File: src/rtl/serial_deser_if.sv
// serial_deser_if: serial input / parallel word output bundle for serial_deser.
// master drives the serial side and observes the word; slave is the deserializer.
interface serial_deser_if #(
  parameter int unsigned DATA_WIDTH = 4
);
  logic                  CE;
  logic                  D;
  logic                  BITSLIP;
  logic [DATA_WIDTH-1:0] Q;
  logic                  Q_VLD;

  modport master (
    output CE,
    output D,
    output BITSLIP,
    input  Q,
    input  Q_VLD
  );

  modport slave (
    input  CE,
    input  D,
    input  BITSLIP,
    output Q,
    output Q_VLD
  );
endinterface

File: src/rtl/serial_deser.sv
// serial_deser: bit-serial to parallel deserializer, MSB-first, with bit slip.
// One bit of D is captured per enabled clock; every N enabled non-slip cycles a
// word is presented on Q with a one-cycle Q_VLD strobe.
// Optional feature macro SERIAL_DESER_FORCE_EN: adds reset-free override
// registers Q_f / Q_v (written from the host side) that replace Q when Q_f=1.
module serial_deser #(
  parameter int unsigned                DATA_WIDTH = 4,
  parameter logic [DATA_WIDTH-1:0]      INIT_Q     = '0
) (
  input  logic               CLK,
  input  logic               RST_N,
  serial_deser_if.slave      bus
);

  localparam int unsigned SR_W  = DATA_WIDTH - 1;
  localparam int unsigned CNT_W = $clog2(DATA_WIDTH);
  localparam logic [CNT_W-1:0] CNT_LAST = CNT_W'(DATA_WIDTH - 1);

  // Reject unsupported word widths at elaboration
  generate
    if (DATA_WIDTH < 2 || DATA_WIDTH > 8) begin : g_bad_width
      $error("serial_deser: DATA_WIDTH must be in 2..8");
    end
  endgenerate

  logic [SR_W-1:0]       r_sr;
  logic [CNT_W-1:0]      r_cnt;
  logic [DATA_WIDTH-1:0] r_q;
  logic                  r_q_vld;

  logic [SR_W-1:0]       w_sr_nxt;
  logic [CNT_W-1:0]      w_cnt_nxt;
  logic [DATA_WIDTH-1:0] w_q_nxt;
  logic                  w_q_vld_nxt;
  logic [DATA_WIDTH-1:0] w_word;

  // Candidate word: the N-1 buffered bits followed by the current bit
  assign w_word = {r_sr, bus.D};

  // Next-state: shift on every enabled cycle; slip holds the counter so the
  // word boundary moves one bit later
  always_comb begin
    w_sr_nxt    = r_sr;
    w_cnt_nxt   = r_cnt;
    w_q_nxt     = r_q;
    w_q_vld_nxt = 1'b0;
    if (bus.CE) begin
      w_sr_nxt = SR_W'(w_word);
      if (!bus.BITSLIP) begin
        if (r_cnt == CNT_LAST) begin
          w_q_nxt     = w_word;
          w_q_vld_nxt = 1'b1;
          w_cnt_nxt   = '0;
        end else begin
          w_cnt_nxt = r_cnt + CNT_W'(1);
        end
      end
    end
  end

  // State registers with asynchronous reset
  always_ff @(posedge CLK or negedge RST_N) begin
    if (!RST_N) begin
      r_sr    <= '0;
      r_cnt   <= '0;
      r_q     <= INIT_Q;
      r_q_vld <= 1'b0;
    end else begin
      r_sr    <= w_sr_nxt;
      r_cnt   <= w_cnt_nxt;
      r_q     <= w_q_nxt;
      r_q_vld <= w_q_vld_nxt;
    end
  end

  assign bus.Q_VLD = r_q_vld;

`ifdef SERIAL_DESER_FORCE_EN
  // Host-side override; deliberately reset-free, starts at 0
  logic                  Q_f = 1'b0;
  logic [DATA_WIDTH-1:0] Q_v = '0;

  assign bus.Q = Q_f ? Q_v : r_q;
`else
  assign bus.Q = r_q;
`endif

endmodule

File: src/flat_wrapper.sv
// flat-port wrapper written by rule: the top's interface ports become plain ports
module serial_deser_flat 
#(
  parameter int unsigned                DATA_WIDTH = 4,
  parameter logic [DATA_WIDTH-1:0]      INIT_Q     = '0
)
  (CLK, RST_N, bus_CE, bus_D, bus_BITSLIP, bus_Q, bus_Q_VLD);
  serial_deser_if #(.DATA_WIDTH(DATA_WIDTH)) bus_i ();
  input  logic CLK;
  input  logic RST_N;
  input wire logic [$bits(bus_i.CE)-1:0] bus_CE;
  input wire logic [$bits(bus_i.D)-1:0] bus_D;
  input wire logic [$bits(bus_i.BITSLIP)-1:0] bus_BITSLIP;
  output wire logic [$bits(bus_i.Q)-1:0] bus_Q;
  output wire logic [$bits(bus_i.Q_VLD)-1:0] bus_Q_VLD;
  assign bus_i.CE = bus_CE;
  assign bus_i.D = bus_D;
  assign bus_i.BITSLIP = bus_BITSLIP;
  assign bus_Q = bus_i.Q;
  assign bus_Q_VLD = bus_i.Q_VLD;
  serial_deser #(.DATA_WIDTH(DATA_WIDTH), .INIT_Q(INIT_Q)) u_core (.CLK(CLK), .RST_N(RST_N), .bus(bus_i));
endmodule
File: config.mk
export PLATFORM = asap7
export DESIGN_NAME = serial_deser_flat
export DESIGN_NICKNAME = d
export VERILOG_FILES = /design/src/rtl/serial_deser_if.sv /design/src/rtl/serial_deser.sv /design/src/flat_wrapper.sv
export SDC_FILE = /design/constraint.sdc
export NUM_CORES = 1
export LEC_CHECK = 0
export ABC_AREA = 1
export BUFFER_PORTS_ARGS = -buffer_cell BUFx2_ASAP7_75t_R
export CORE_UTILIZATION = 43
export CORNER = BC
export DETAILED_ROUTE_END_ITERATION = 10
export PLACE_DENSITY = 0.64
export SYNTH_ARGS = -nofsm -noshare
export SYNTH_HDL_FRONTEND = slang
export SYNTH_SLANG_ARGS = --single-unit
File: constraint.sdc
# times in ps, capacitances in fF
create_clock -name CLK -period 150 [get_ports CLK]
set_input_delay 15 -clock CLK [delete_from_list [all_inputs] [get_ports CLK]]
set_output_delay 15 -clock CLK [all_outputs]
set_load 1 [all_outputs]
==> results of run 1 <==
worst max-delay path by stage:
stage | start | to | slack [ps] | cells past startpoint
6_report | u_core.r_cnt[0]$_DFFE_PN0P_ | u_core.r_cnt[1]$_DFFE_PN0P_ | 24 | 4
4_1_cts | u_core.r_cnt[0]$_DFFE_PN0P_ | u_core.r_cnt[1]$_DFFE_PN0P_ | 25 | 4
3_3_place_gp | u_core.r_cnt[0]$_DFFE_PN0P_ | u_core.r_cnt[1]$_DFFE_PN0P_ | 28 | 4
3_5_place_dp | u_core.r_cnt[0]$_DFFE_PN0P_ | u_core.r_cnt[1]$_DFFE_PN0P_ | 26 | 4
5_1_grt | u_core.r_cnt[0]$_DFFE_PN0P_ | u_core.bus.Q[0]$_DFFE_PN0P_ | 20 | 4
2_1_floorplan | u_core.r_cnt[0]$_DFFE_PN0P_ | u_core.r_cnt[1]$_DFFE_PN0P_ | 31 | 4
worst max-delay path, delay by kind of cell, from the launching register on:
kind | cells | cell delay, ps
flops | 1 | 53
simple gates | 2 | 32
buf+inv | 1 | 16
compound gates | 1 | 11
logic make-up after synthesis:
kind of cell | share of synthesized area (%)
AND/OR/NAND/NOR | 25.8
buffers and inverters | 9.38
other | 0.586
flip-flops | 50.8
AO/OA/AOI/OAI | 11.3
XOR/XNOR | 2.15
sequential cells by signal (all words and copies together) (netlist names):
name	flops
u_core.r_cnt	2
u_core.r_sr	3
u_core.bus.Q_VLD	1
u_core.bus.Q	4
power groups by stage:
stage	combinational [mW]	sequential, mW	clock [mW]
global placement	0.153	0.162	0
finish	0.156	0.159	0.0926
floorplan	0.121	0.160	0
global route	0.164	0.161	0.0982
CTS	0.157	0.160	0.0942
detailed placement	0.155	0.162	0
repair_timing:
item | in CTS | in global routing
hold endpoints to repair | 10 | 1
gates resized for setup | 0 | 0
endpoints found under the setup margin | 0 | 0
hold buffers | 2 | 1
setup buffers | 0 | 0
area by class of cell:
cell class,instances,area [µm²]
fill,102,6.77
sequential,10,3.79
multi-input combinational,25,2.93
timing repair buffer,12,0.875
tap,30,0.875
inverter,12,0.554
tie,10,0.437
clock buffer,4,0.394
metal layers:
layer / vias to the layer above / global-route usage (%) / share of wire [%]
M1: 182 / - / -
M2: 245 / 8.05 / 34
M3: 24 / 8.21 / 50
M4: 12 / 1.89 / 8.5
M5: 0 / 3.52 / 6.6
M6: 0 / 0 / 0
M7: - / 0 / 0
synth_stat cells:
cell type    number  share of area, %
NAND2x1           5               5.9
NAND3x1           4               8.6
OAI21x1           4               6.3
DFFASRHQNx1      10                51
TIEHIx1           1              0.59
NOR2x2            3               5.9
INVx3             1              0.98
AOI21x1           1               1.6
BUFx6f            1               2.0
NAND2x2           1               2.0
NOR2x1            3               3.5
XOR2x2            1               2.1
INVx1            11               6.4
AO21x1            3               3.5
==> flow_summary.toml, run 1 <==
[synth]
syn_area_per_cell_um2 = 0.152
ys_types = 14
synth-seq-area-share_pct = 50.8
synth_warnings = 1
postSynthCellCount = 49
synth-seq-cells = 10
synth_area_um2 = 7.47

[cells_and_area]
nNetsFinal = 79
layout_common_cells = "BUFx2 (15), INVx1 (11), DFFASRHQNx1 (10), TIEHIx1 (10), NAND2x1 (5)"
syn2layout_area_growth_pct = 32.0
final_common_cell = "BUFx2"
instances_no_fill = 103
fin_area_um2 = 9.86
num_antenna_cells = 0
fin_util_pct = 59.3
drive_above_1_share_pct = 30.1

[critical_path]
worstPathCellList = "NOR2x2 -> INVx3 -> NOR2x2 -> AOI21x1"
critPathKind = "reg -> reg"
critPathRequiredTime_ps = 167
cpMostUsedCell = "NOR2x2"
startpoint_type = "register"
regToRegStartpoint = "u_core.r_cnt[0]$_DFFE_PN0P_"
cp_max_fo = 5
reg2reg_slack_ps = 24
critPathMaxStageDelay_ps = 53
r2r_cells = 4
cp.arrival_ps = 143
critical_path.slowest_cell = "DFFASRHQNx1"
end_kind = "register"
r2r_end = "u_core.r_cnt[1]$_DFFE_PN0P_"

[grt]
grt_pass1_wl_um = 184
grt_pass1_vias = 476
grt_usage_pct = 4.35
grt_max_degree = 11
grt_overflow = 0

[drt]
wirelength_um = 106
m2_length_um = 36
viasPerCell = 4.50
wl_per_cell_um = 1.03
drt_iter0_drc = 2
vias = 463
wl_m4_um = 9
antenna_left = 0
wl_m3_um = 53
firstDrtPassIters = 2
drc = 0

[placement]
placed_cell_area_um2 = 9.24
hpwl_um = 81.4
portBuffers = 9
placedCellCount = 96
place_ws_ps = 26.5
place_congestion = 0.477

[status]
outcome = "complete, no violations"

[sta]
worst_pin_slew_ps = 36.0
hold_ws_ps = 6.49
min_period_over_period_pct = 84.0
grt_setup_unrepaired = "no"
finalWorstPathRequiredPeriod_ps = 126
fin_worst_skew_ps = 1.72
drv_slew = 0
finalSetupTns_ps = 0
hold_viol = 0
fmax_mhz = 7930
slew_headroom_pct = 88.8
setup_viol = 0
worst_slack_ps = 24.0

[power]
p_comb_share_pct = 38.2
pwr-share-clk_pct = 22.7
p_sw_share_pct = 37.6
cell_internal_pwr_mw = 0.255
seq_power_share_pct = 39.1
ir_drop_uv = 7190
power.density_mw_per_mm2 = 41400
leakagePower_nw = 4.05
p_switching_mw = 0.153
finalPower_mw = 0.408

[floorplan]
dieArea_um2 = 38.0
ios = 10
die_w_um = 6.17
fp.dieH_um = 6.17
rows = 15
core_area_um2 = 16.6
floorplan.initialDensity_pct = 44.9

[worst_hold_path]
min_path_type = "in -> async"

[clock_network]
clock_sinks = 10
insertion_delay_ps = 29
htreeDepth = 1
clkTransAtPathRegs_ps = 15
cts_max_path_buffers = 2
cts_tree = "built"
clockRootBuffer = "BUFx2"
cts_made_buffers = 3

[flow_run]
max_cap_viol_count = 0
Note: power is estimated with default switching activity, not from simulation.
==> run 2: changes to the inputs <==
--- a/config.mk
+++ b/config.mk
@@ -5,12 +5,13 @@
 export SDC_FILE = /design/constraint.sdc
 export NUM_CORES = 1
 export LEC_CHECK = 0
-export ABC_AREA = 1
+export ABC_AREA = 0
 export BUFFER_PORTS_ARGS = -buffer_cell BUFx2_ASAP7_75t_R
-export CORE_UTILIZATION = 43
+export CORE_AREA = 1 1 5.1 5.3
 export CORNER = BC
 export DETAILED_ROUTE_END_ITERATION = 10
-export PLACE_DENSITY = 0.64
+export DIE_AREA = 0 0 6.1 6.3
+export PLACE_DENSITY = 0.62
 export SYNTH_ARGS = -nofsm -noshare
 export SYNTH_HDL_FRONTEND = slang
 export SYNTH_SLANG_ARGS = --single-unit
==> constraint.sdc (replaced) <==
# times in ps, capacitances in fF
create_clock -name CLK -period 130 [get_ports CLK]
set_input_delay 13 -clock CLK [delete_from_list [all_inputs] [get_ports CLK]]
set_output_delay 13 -clock CLK [all_outputs]
set_load 1 [all_outputs]
==> run 2 against run 1 <==
  * Non-clock buffer count is 1 higher
  * Clock-buffer cell count stayed put
  * Die area increased by 1.1%
  * First-iteration DRC count down 100%
  * Clock power increased by 16%
  * Largest power group unchanged
  * Highest routed layer unchanged
  * Combinational power shrank 5%
  * Cell area is 8.9% lower
  * Synthesized cell count shrank 10%
==> flow_summary.toml, run 2 <==
[status]
outcome = "complete, no violations"

[grt]
grt_max_degree = 11
grt_overflow = 0
grt_pass1_vias = 448
grt_pass1_wl_um = 183
grt_usage_pct = 4.00

[cells_and_area]
drive_above_1_share_pct = 39.7
largest_reg_flops = 4
fin_util_pct = 54.8
syn2layout_area_growth_pct = 35.4
final_common_cell = "BUFx2"
layout_common_cells = "BUFx2 (14), INVx1 (11), DFFASRHQNx1 (10), TIEHIx1 (10), OA21x2 (7)"
num_antenna_cells = 0
nNetsFinal = 74

[clock_network]
insertion_delay_ps = 29
htreeDepth = 1
cts_made_buffers = 3
cts_tree = "built"
clockRootBuffer = "BUFx2"
clock_sinks = 10
clkTransAtPathRegs_ps = 15
post-cts-setup-buffer-count = 0
cts_max_path_buffers = 2

[sta]
fin_worst_skew_ps = 1.34
drv_slew = 0
min_period_over_period_pct = 92.1
grt_setup_unrepaired = "no"
finalSetupTns_ps = 0
slew_headroom_pct = 89.6
finalWorstPathRequiredPeriod_ps = 120
hold_viol = 0
setup_viol = 0
fmax_mhz = 8350
worst_pin_slew_ps = 33.4

[flow_run]
max_cap_viol_count = 0

[placement]
portBuffers = 9
hpwl_um = 81.2
place_congestion = 0.472

[drt]
wirelength_um = 111
drc = 0
viasPerCell = 4.53
firstDrtPassIters = 1
antenna_left = 0
wl_per_cell_um = 1.13
vias = 444
drt_iter0_drc = 0

[floorplan]
dieArea_um2 = 38.4
core_area_um2 = 16.4
ios = 10
die_w_um = 6.10
fp.dieH_um = 6.30
rows = 15
floorplan.initialDensity_pct = 40.4

[power]
leakagePower_nw = 3.74
ir_drop_uv = 9830
power.density_mw_per_mm2 = 47800

[synth]
async_flop_share_pct = 100
postSynthCellCount = 44
synth-seq-area-share_pct = 57.1
synth_warnings = 1
syn_area_per_cell_um2 = 0.151
synth_common_cells = "INVx1 (11), DFFASRHQNx1 (10), OA21x2 (7)"
yosys_most_used_dff = "DFFASRHQNx1"
synth.most_common_cell = "INVx1"
synth_top_cell_area_share_pct = 57.1
ys_top_cells_by_area = "DFFASRHQNx1 (57%), OA21x2 (11%), INVx1 (7.3%)"
synth_top_cell_by_area = "DFFASRHQNx1"
synth_area_um2 = 6.63
ys_types = 14
synth-seq-cells = 10

[critical_path]
regToRegStartpoint = "u_core.r_cnt[0]$_DFFE_PN0P_"
critPathRequiredTime_ps = 146
cp_max_fo = 5
startpoint_type = "register"
critPathKind = "reg -> reg"
cp.arrival_ps = 136
startpoint = "u_core.r_cnt[0]$_DFFE_PN0P_"
end_kind = "register"

[worst_hold_path]
min_path_type = "in -> async"
-- run 2: logic make-up (layout without fill, tap and decap cells) --
family | Yosys count | in the layout | share of synthesized area, %
and+or+nand+nor | 10 | 10 | 15.2
DFF | 10 | 10 | 57.1
buffers and inverters | 14 | 29 | 12.5
AOI/OAI and AO/OA | 8 | 8 | 12.1
xor gates and xnor gates | 1 | 1 | 2.42
other | 1 | 10 | 0.659
-- run 2: report_power, final --
group          switching, mW  total (mW)  internal [mW]
logic                 0.0658       0.148         0.0819
registers             0.0139       0.175          0.161
clock network         0.0413       0.107         0.0652
-- run 2: per-stage QoR --
stage	total power [mW]	setup WS, ps	hold slack (ps)	std cells	instance area, µm²
final	0.429	10.3	5.02	98	8.98
after global placement	0.323	15.0	17.9	92	8.44
after floorplan	0.276	2.89	-3.90	53	7.03
after global routing	0.444	7.36	4.68	98	8.98
after detailed placement	0.325	12.7	17.9	92	8.44
after CTS	0.431	10.5	5.46	98	8.98
-- run 2: path summary, 6_finish.rpt --
path / endpoint / slack [ps] / cells past startpoint
worst min-delay path: u_core.bus.Q_VLD$_DFF_PN0_ / 5 / 3
max in group asynchronous: u_core.r_cnt[1]$_DFFE_PN0P_ / 113 / 3
worst max register to register: u_core.bus.Q[3]$_DFFE_PN0P_ / 10 / 3
min in group CLK: u_core.r_sr[2]$_DFFE_PN0P_ / 6 / 3
worst max-delay path: u_core.bus.Q[3]$_DFFE_PN0P_ / 10 / 3
worst min register to register: u_core.r_sr[2]$_DFFE_PN0P_ / 48 / 2
-- run 2: what timing repair did --
action                    CTS  global route
hold buffers                2             0
hold endpoints to repair   10             0
resized for setup           0             0
-- run 2: critical path: stages, from the launching register on --
cell and delay, ps:
DFFASRHQNx1 44, INVx1 11, AND4x1 32, OA21x2 20
-- run 2: final cells by class --
class	count	area, µm²
Multi-Input combinational cell	19	1.97
Inverter	12	0.539
Fill cell	108	7.42
Tap cell	30	0.875
Clock buffer	4	0.394
Tie cell	10	0.437
Sequential cell	10	3.79
Timing Repair Buffer	13	0.977
-- run 2: metal layers --
metal,up-vias,wire length (µm),global-route usage (%)
M5,0,5,2.61
M4,8,9,2.41
M3,18,55,7.65
M6,0,0,0
M2,241,40,7.10
M1,177,-,-
M7,-,0,0
==> run 3: changes to the inputs <==
--- a/config.mk
+++ b/config.mk
@@ -11,7 +11,9 @@
 export CORNER = BC
 export DETAILED_ROUTE_END_ITERATION = 10
 export DIE_AREA = 0 0 6.1 6.3
+export GPL_TIMING_DRIVEN = 0
 export PLACE_DENSITY = 0.62
+export SETUP_SLACK_MARGIN = 50.0
 export SYNTH_ARGS = -nofsm -noshare
 export SYNTH_HDL_FRONTEND = slang
 export SYNTH_SLANG_ARGS = --single-unit
==> run 3 against run 2 <==
  * Sequential power hardly changed
  * Sequential share of layout area is 4.8 points lower
  * Critical path depth is 1 higher
  * Fmax is 1.2% lower
==> flow_summary.toml, run 3 (same netlist as run 2, synthesis figures left out) <==
[grt]
grt_pass1_vias = 518
grt_max_degree = 11
grt_overflow = 0
grt_usage_pct = 4.31
m3_usage_pct = 8.71
grt_pass1_wl_um = 202
use_m4_pct = 1.72
grt.busiest_layer = "M3"
use_m2_pct = 7.41

[power]
seq_power_share_pct = 34.4
p_sw_share_pct = 26.9
pwr-share-clk_pct = 20.8
power.density_mw_per_mm2 = 50300
cell_internal_pwr_mw = 0.372
leakagePower_nw = 4.86
p_comb_share_pct = 44.8
ir_drop_uv = 10000
finalPower_mw = 0.509
p_switching_mw = 0.137

[floorplan]
floorplan.initialDensity_pct = 40.4
dieArea_um2 = 38.4
rows = 15
core_area_um2 = 16.4
die_w_um = 6.10
fp.dieH_um = 6.30
ios = 10

[clock_network]
cts_tree = "built"
clockRootBuffer = "BUFx2"
clkTransAtPathRegs_ps = 15
htreeDepth = 1
cts_made_buffers = 3
clock_sinks = 10
cts_max_path_buffers = 2
insertion_delay_ps = 29

[critical_path]
critPathKind = "reg -> reg"
cp_max_fo = 5
cp.arrival_ps = 137
end_kind = "register"
critPathRequiredTime_ps = 146
startpoint_type = "register"

[drt]
viasPerCell = 4.68
wl_per_cell_um = 1.11
wirelength_um = 121
firstDrtPassIters = 2
vias = 510
drc = 0
drt_iter0_drc = 7
antenna_left = 0

[placement]
hpwl_um = 78.2
place_congestion = 0.458
placedCellCount = 91
portBuffers = 8

[status]
outcome = "complete, no violations"

[cells_and_area]
final_common_cell = "BUFx3"
nNetsFinal = 85
num_antenna_cells = 0
layout_common_cells = "BUFx3 (16), INVx1 (11), DFFASRHQNx1 (10), TIEHIx1 (10), BUFx2 (9)"
drive_above_1_share_pct = 48.1
syn2layout_area_growth_pct = 52.7
instances_no_fill = 109
largest_reg_flops = 4

[flow_run]
max_cap_viol_count = 0

[sta]
grt_setup_unrepaired = "yes"
finalWorstPathRequiredPeriod_ps = 121
hold_viol = 0
worst_pin_slew_ps = 33.2
drv_slew = 0
slew_headroom_pct = 89.6
hold_ws_ps = 5.87
setup_viol = 0
fin_worst_skew_ps = 1.48
finalSetupTns_ps = 0
min_period_over_period_pct = 93.2
fmax_mhz = 8250

[worst_hold_path]
min_path_type = "in -> async"
run 3: changes by cell type in the layout (fill, tap and decap cells not counted):
cell    delta
BUFx6f     +2
BUFx3     +14
BUFx2      -5
run 3: worst max-delay path: stages (launching register included):
cell and delay, ps:
DFFASRHQNx1 44, INVx1 11, AND4x1 24, BUFx6f 14, OA21x2 15
run 3: final timing paths:
check                                                 start                     endpoint  slack [ps]  depth (start not counted)
worst max-delay path            u_core.r_cnt[0]$_DFFE_PN0P_  u_core.bus.Q[3]$_DFFE_PN0P_           9                          4
worst min-delay path                                  RST_N   u_core.bus.Q_VLD$_DFF_PN0_           6                          3
worst max register to register  u_core.r_cnt[0]$_DFFE_PN0P_  u_core.bus.Q[3]$_DFFE_PN0P_           9                          4
worst min register to register   u_core.r_sr[1]$_DFFE_PN0P_   u_core.r_sr[2]$_DFFE_PN0P_          46                          2
max in group asynchronous                             RST_N   u_core.r_sr[2]$_DFFE_PN0P_         113                          3
min in group CLK                                      bus_D   u_core.r_sr[0]$_DFFE_PN0P_           9                          3
run 3: power groups by stage:
| stage | clock, mW | combinational, mW | sequential, mW |
|---|---|---|---|
| final | 0.106 | 0.228 | 0.175 |
| after global routing | 0.112 | 0.239 | 0.176 |
| after CTS | 0.108 | 0.200 | 0.175 |
| after detailed placement | 0 | 0.129 | 0.187 |
| after global placement | 0 | 0.128 | 0.186 |
| after floorplan | 0 | 0.0911 | 0.184 |
run 3: area by class of cell:
cell class,count,area [µm²]
Fill cell,96,6.27
Sequential cell,10,3.79
Multi-Input combinational cell,19,1.97
Timing Repair Buffer,22,1.84
Tap cell,30,0.875
Inverter,12,0.539
Tie cell,10,0.437
Clock buffer,4,0.394
Buffer,2,0.292
run 3: layer usage:
metal  wire [µm]  share of wire (%)
M2            38                 31
M3            63                 52
M4            11                9.1
M5             7                5.8
M6             0                  0
M7             0                  0
run 3: repair_timing:
| item | in CTS | in global routing |
|---|---|---|
| setup buffers | 7 | 4 |
| endpoints found under the hold margin | 12 | 0 |
| gates resized for setup | 5 | 0 |
| hold buffers | 3 | 0 |
| endpoints found under the setup margin | 15 | 15 |
| pin swaps | 0 | 3 |
| cloned | 0 | 0 |
run 3: per-stage QoR:
step | setup slack, ps | utilization [%] | cell area (µm²)
global route | 7.30 | 61.8 | 10.1
floorplan | 3.42 | - | 7.03
global placement | 0.115 | 51.7 | 8.49
detailed placement | -1.64 | 51.7 | 8.49
CTS | 8.65 | 59.6 | 9.78
finish | 8.84 | 61.8 | 10.1
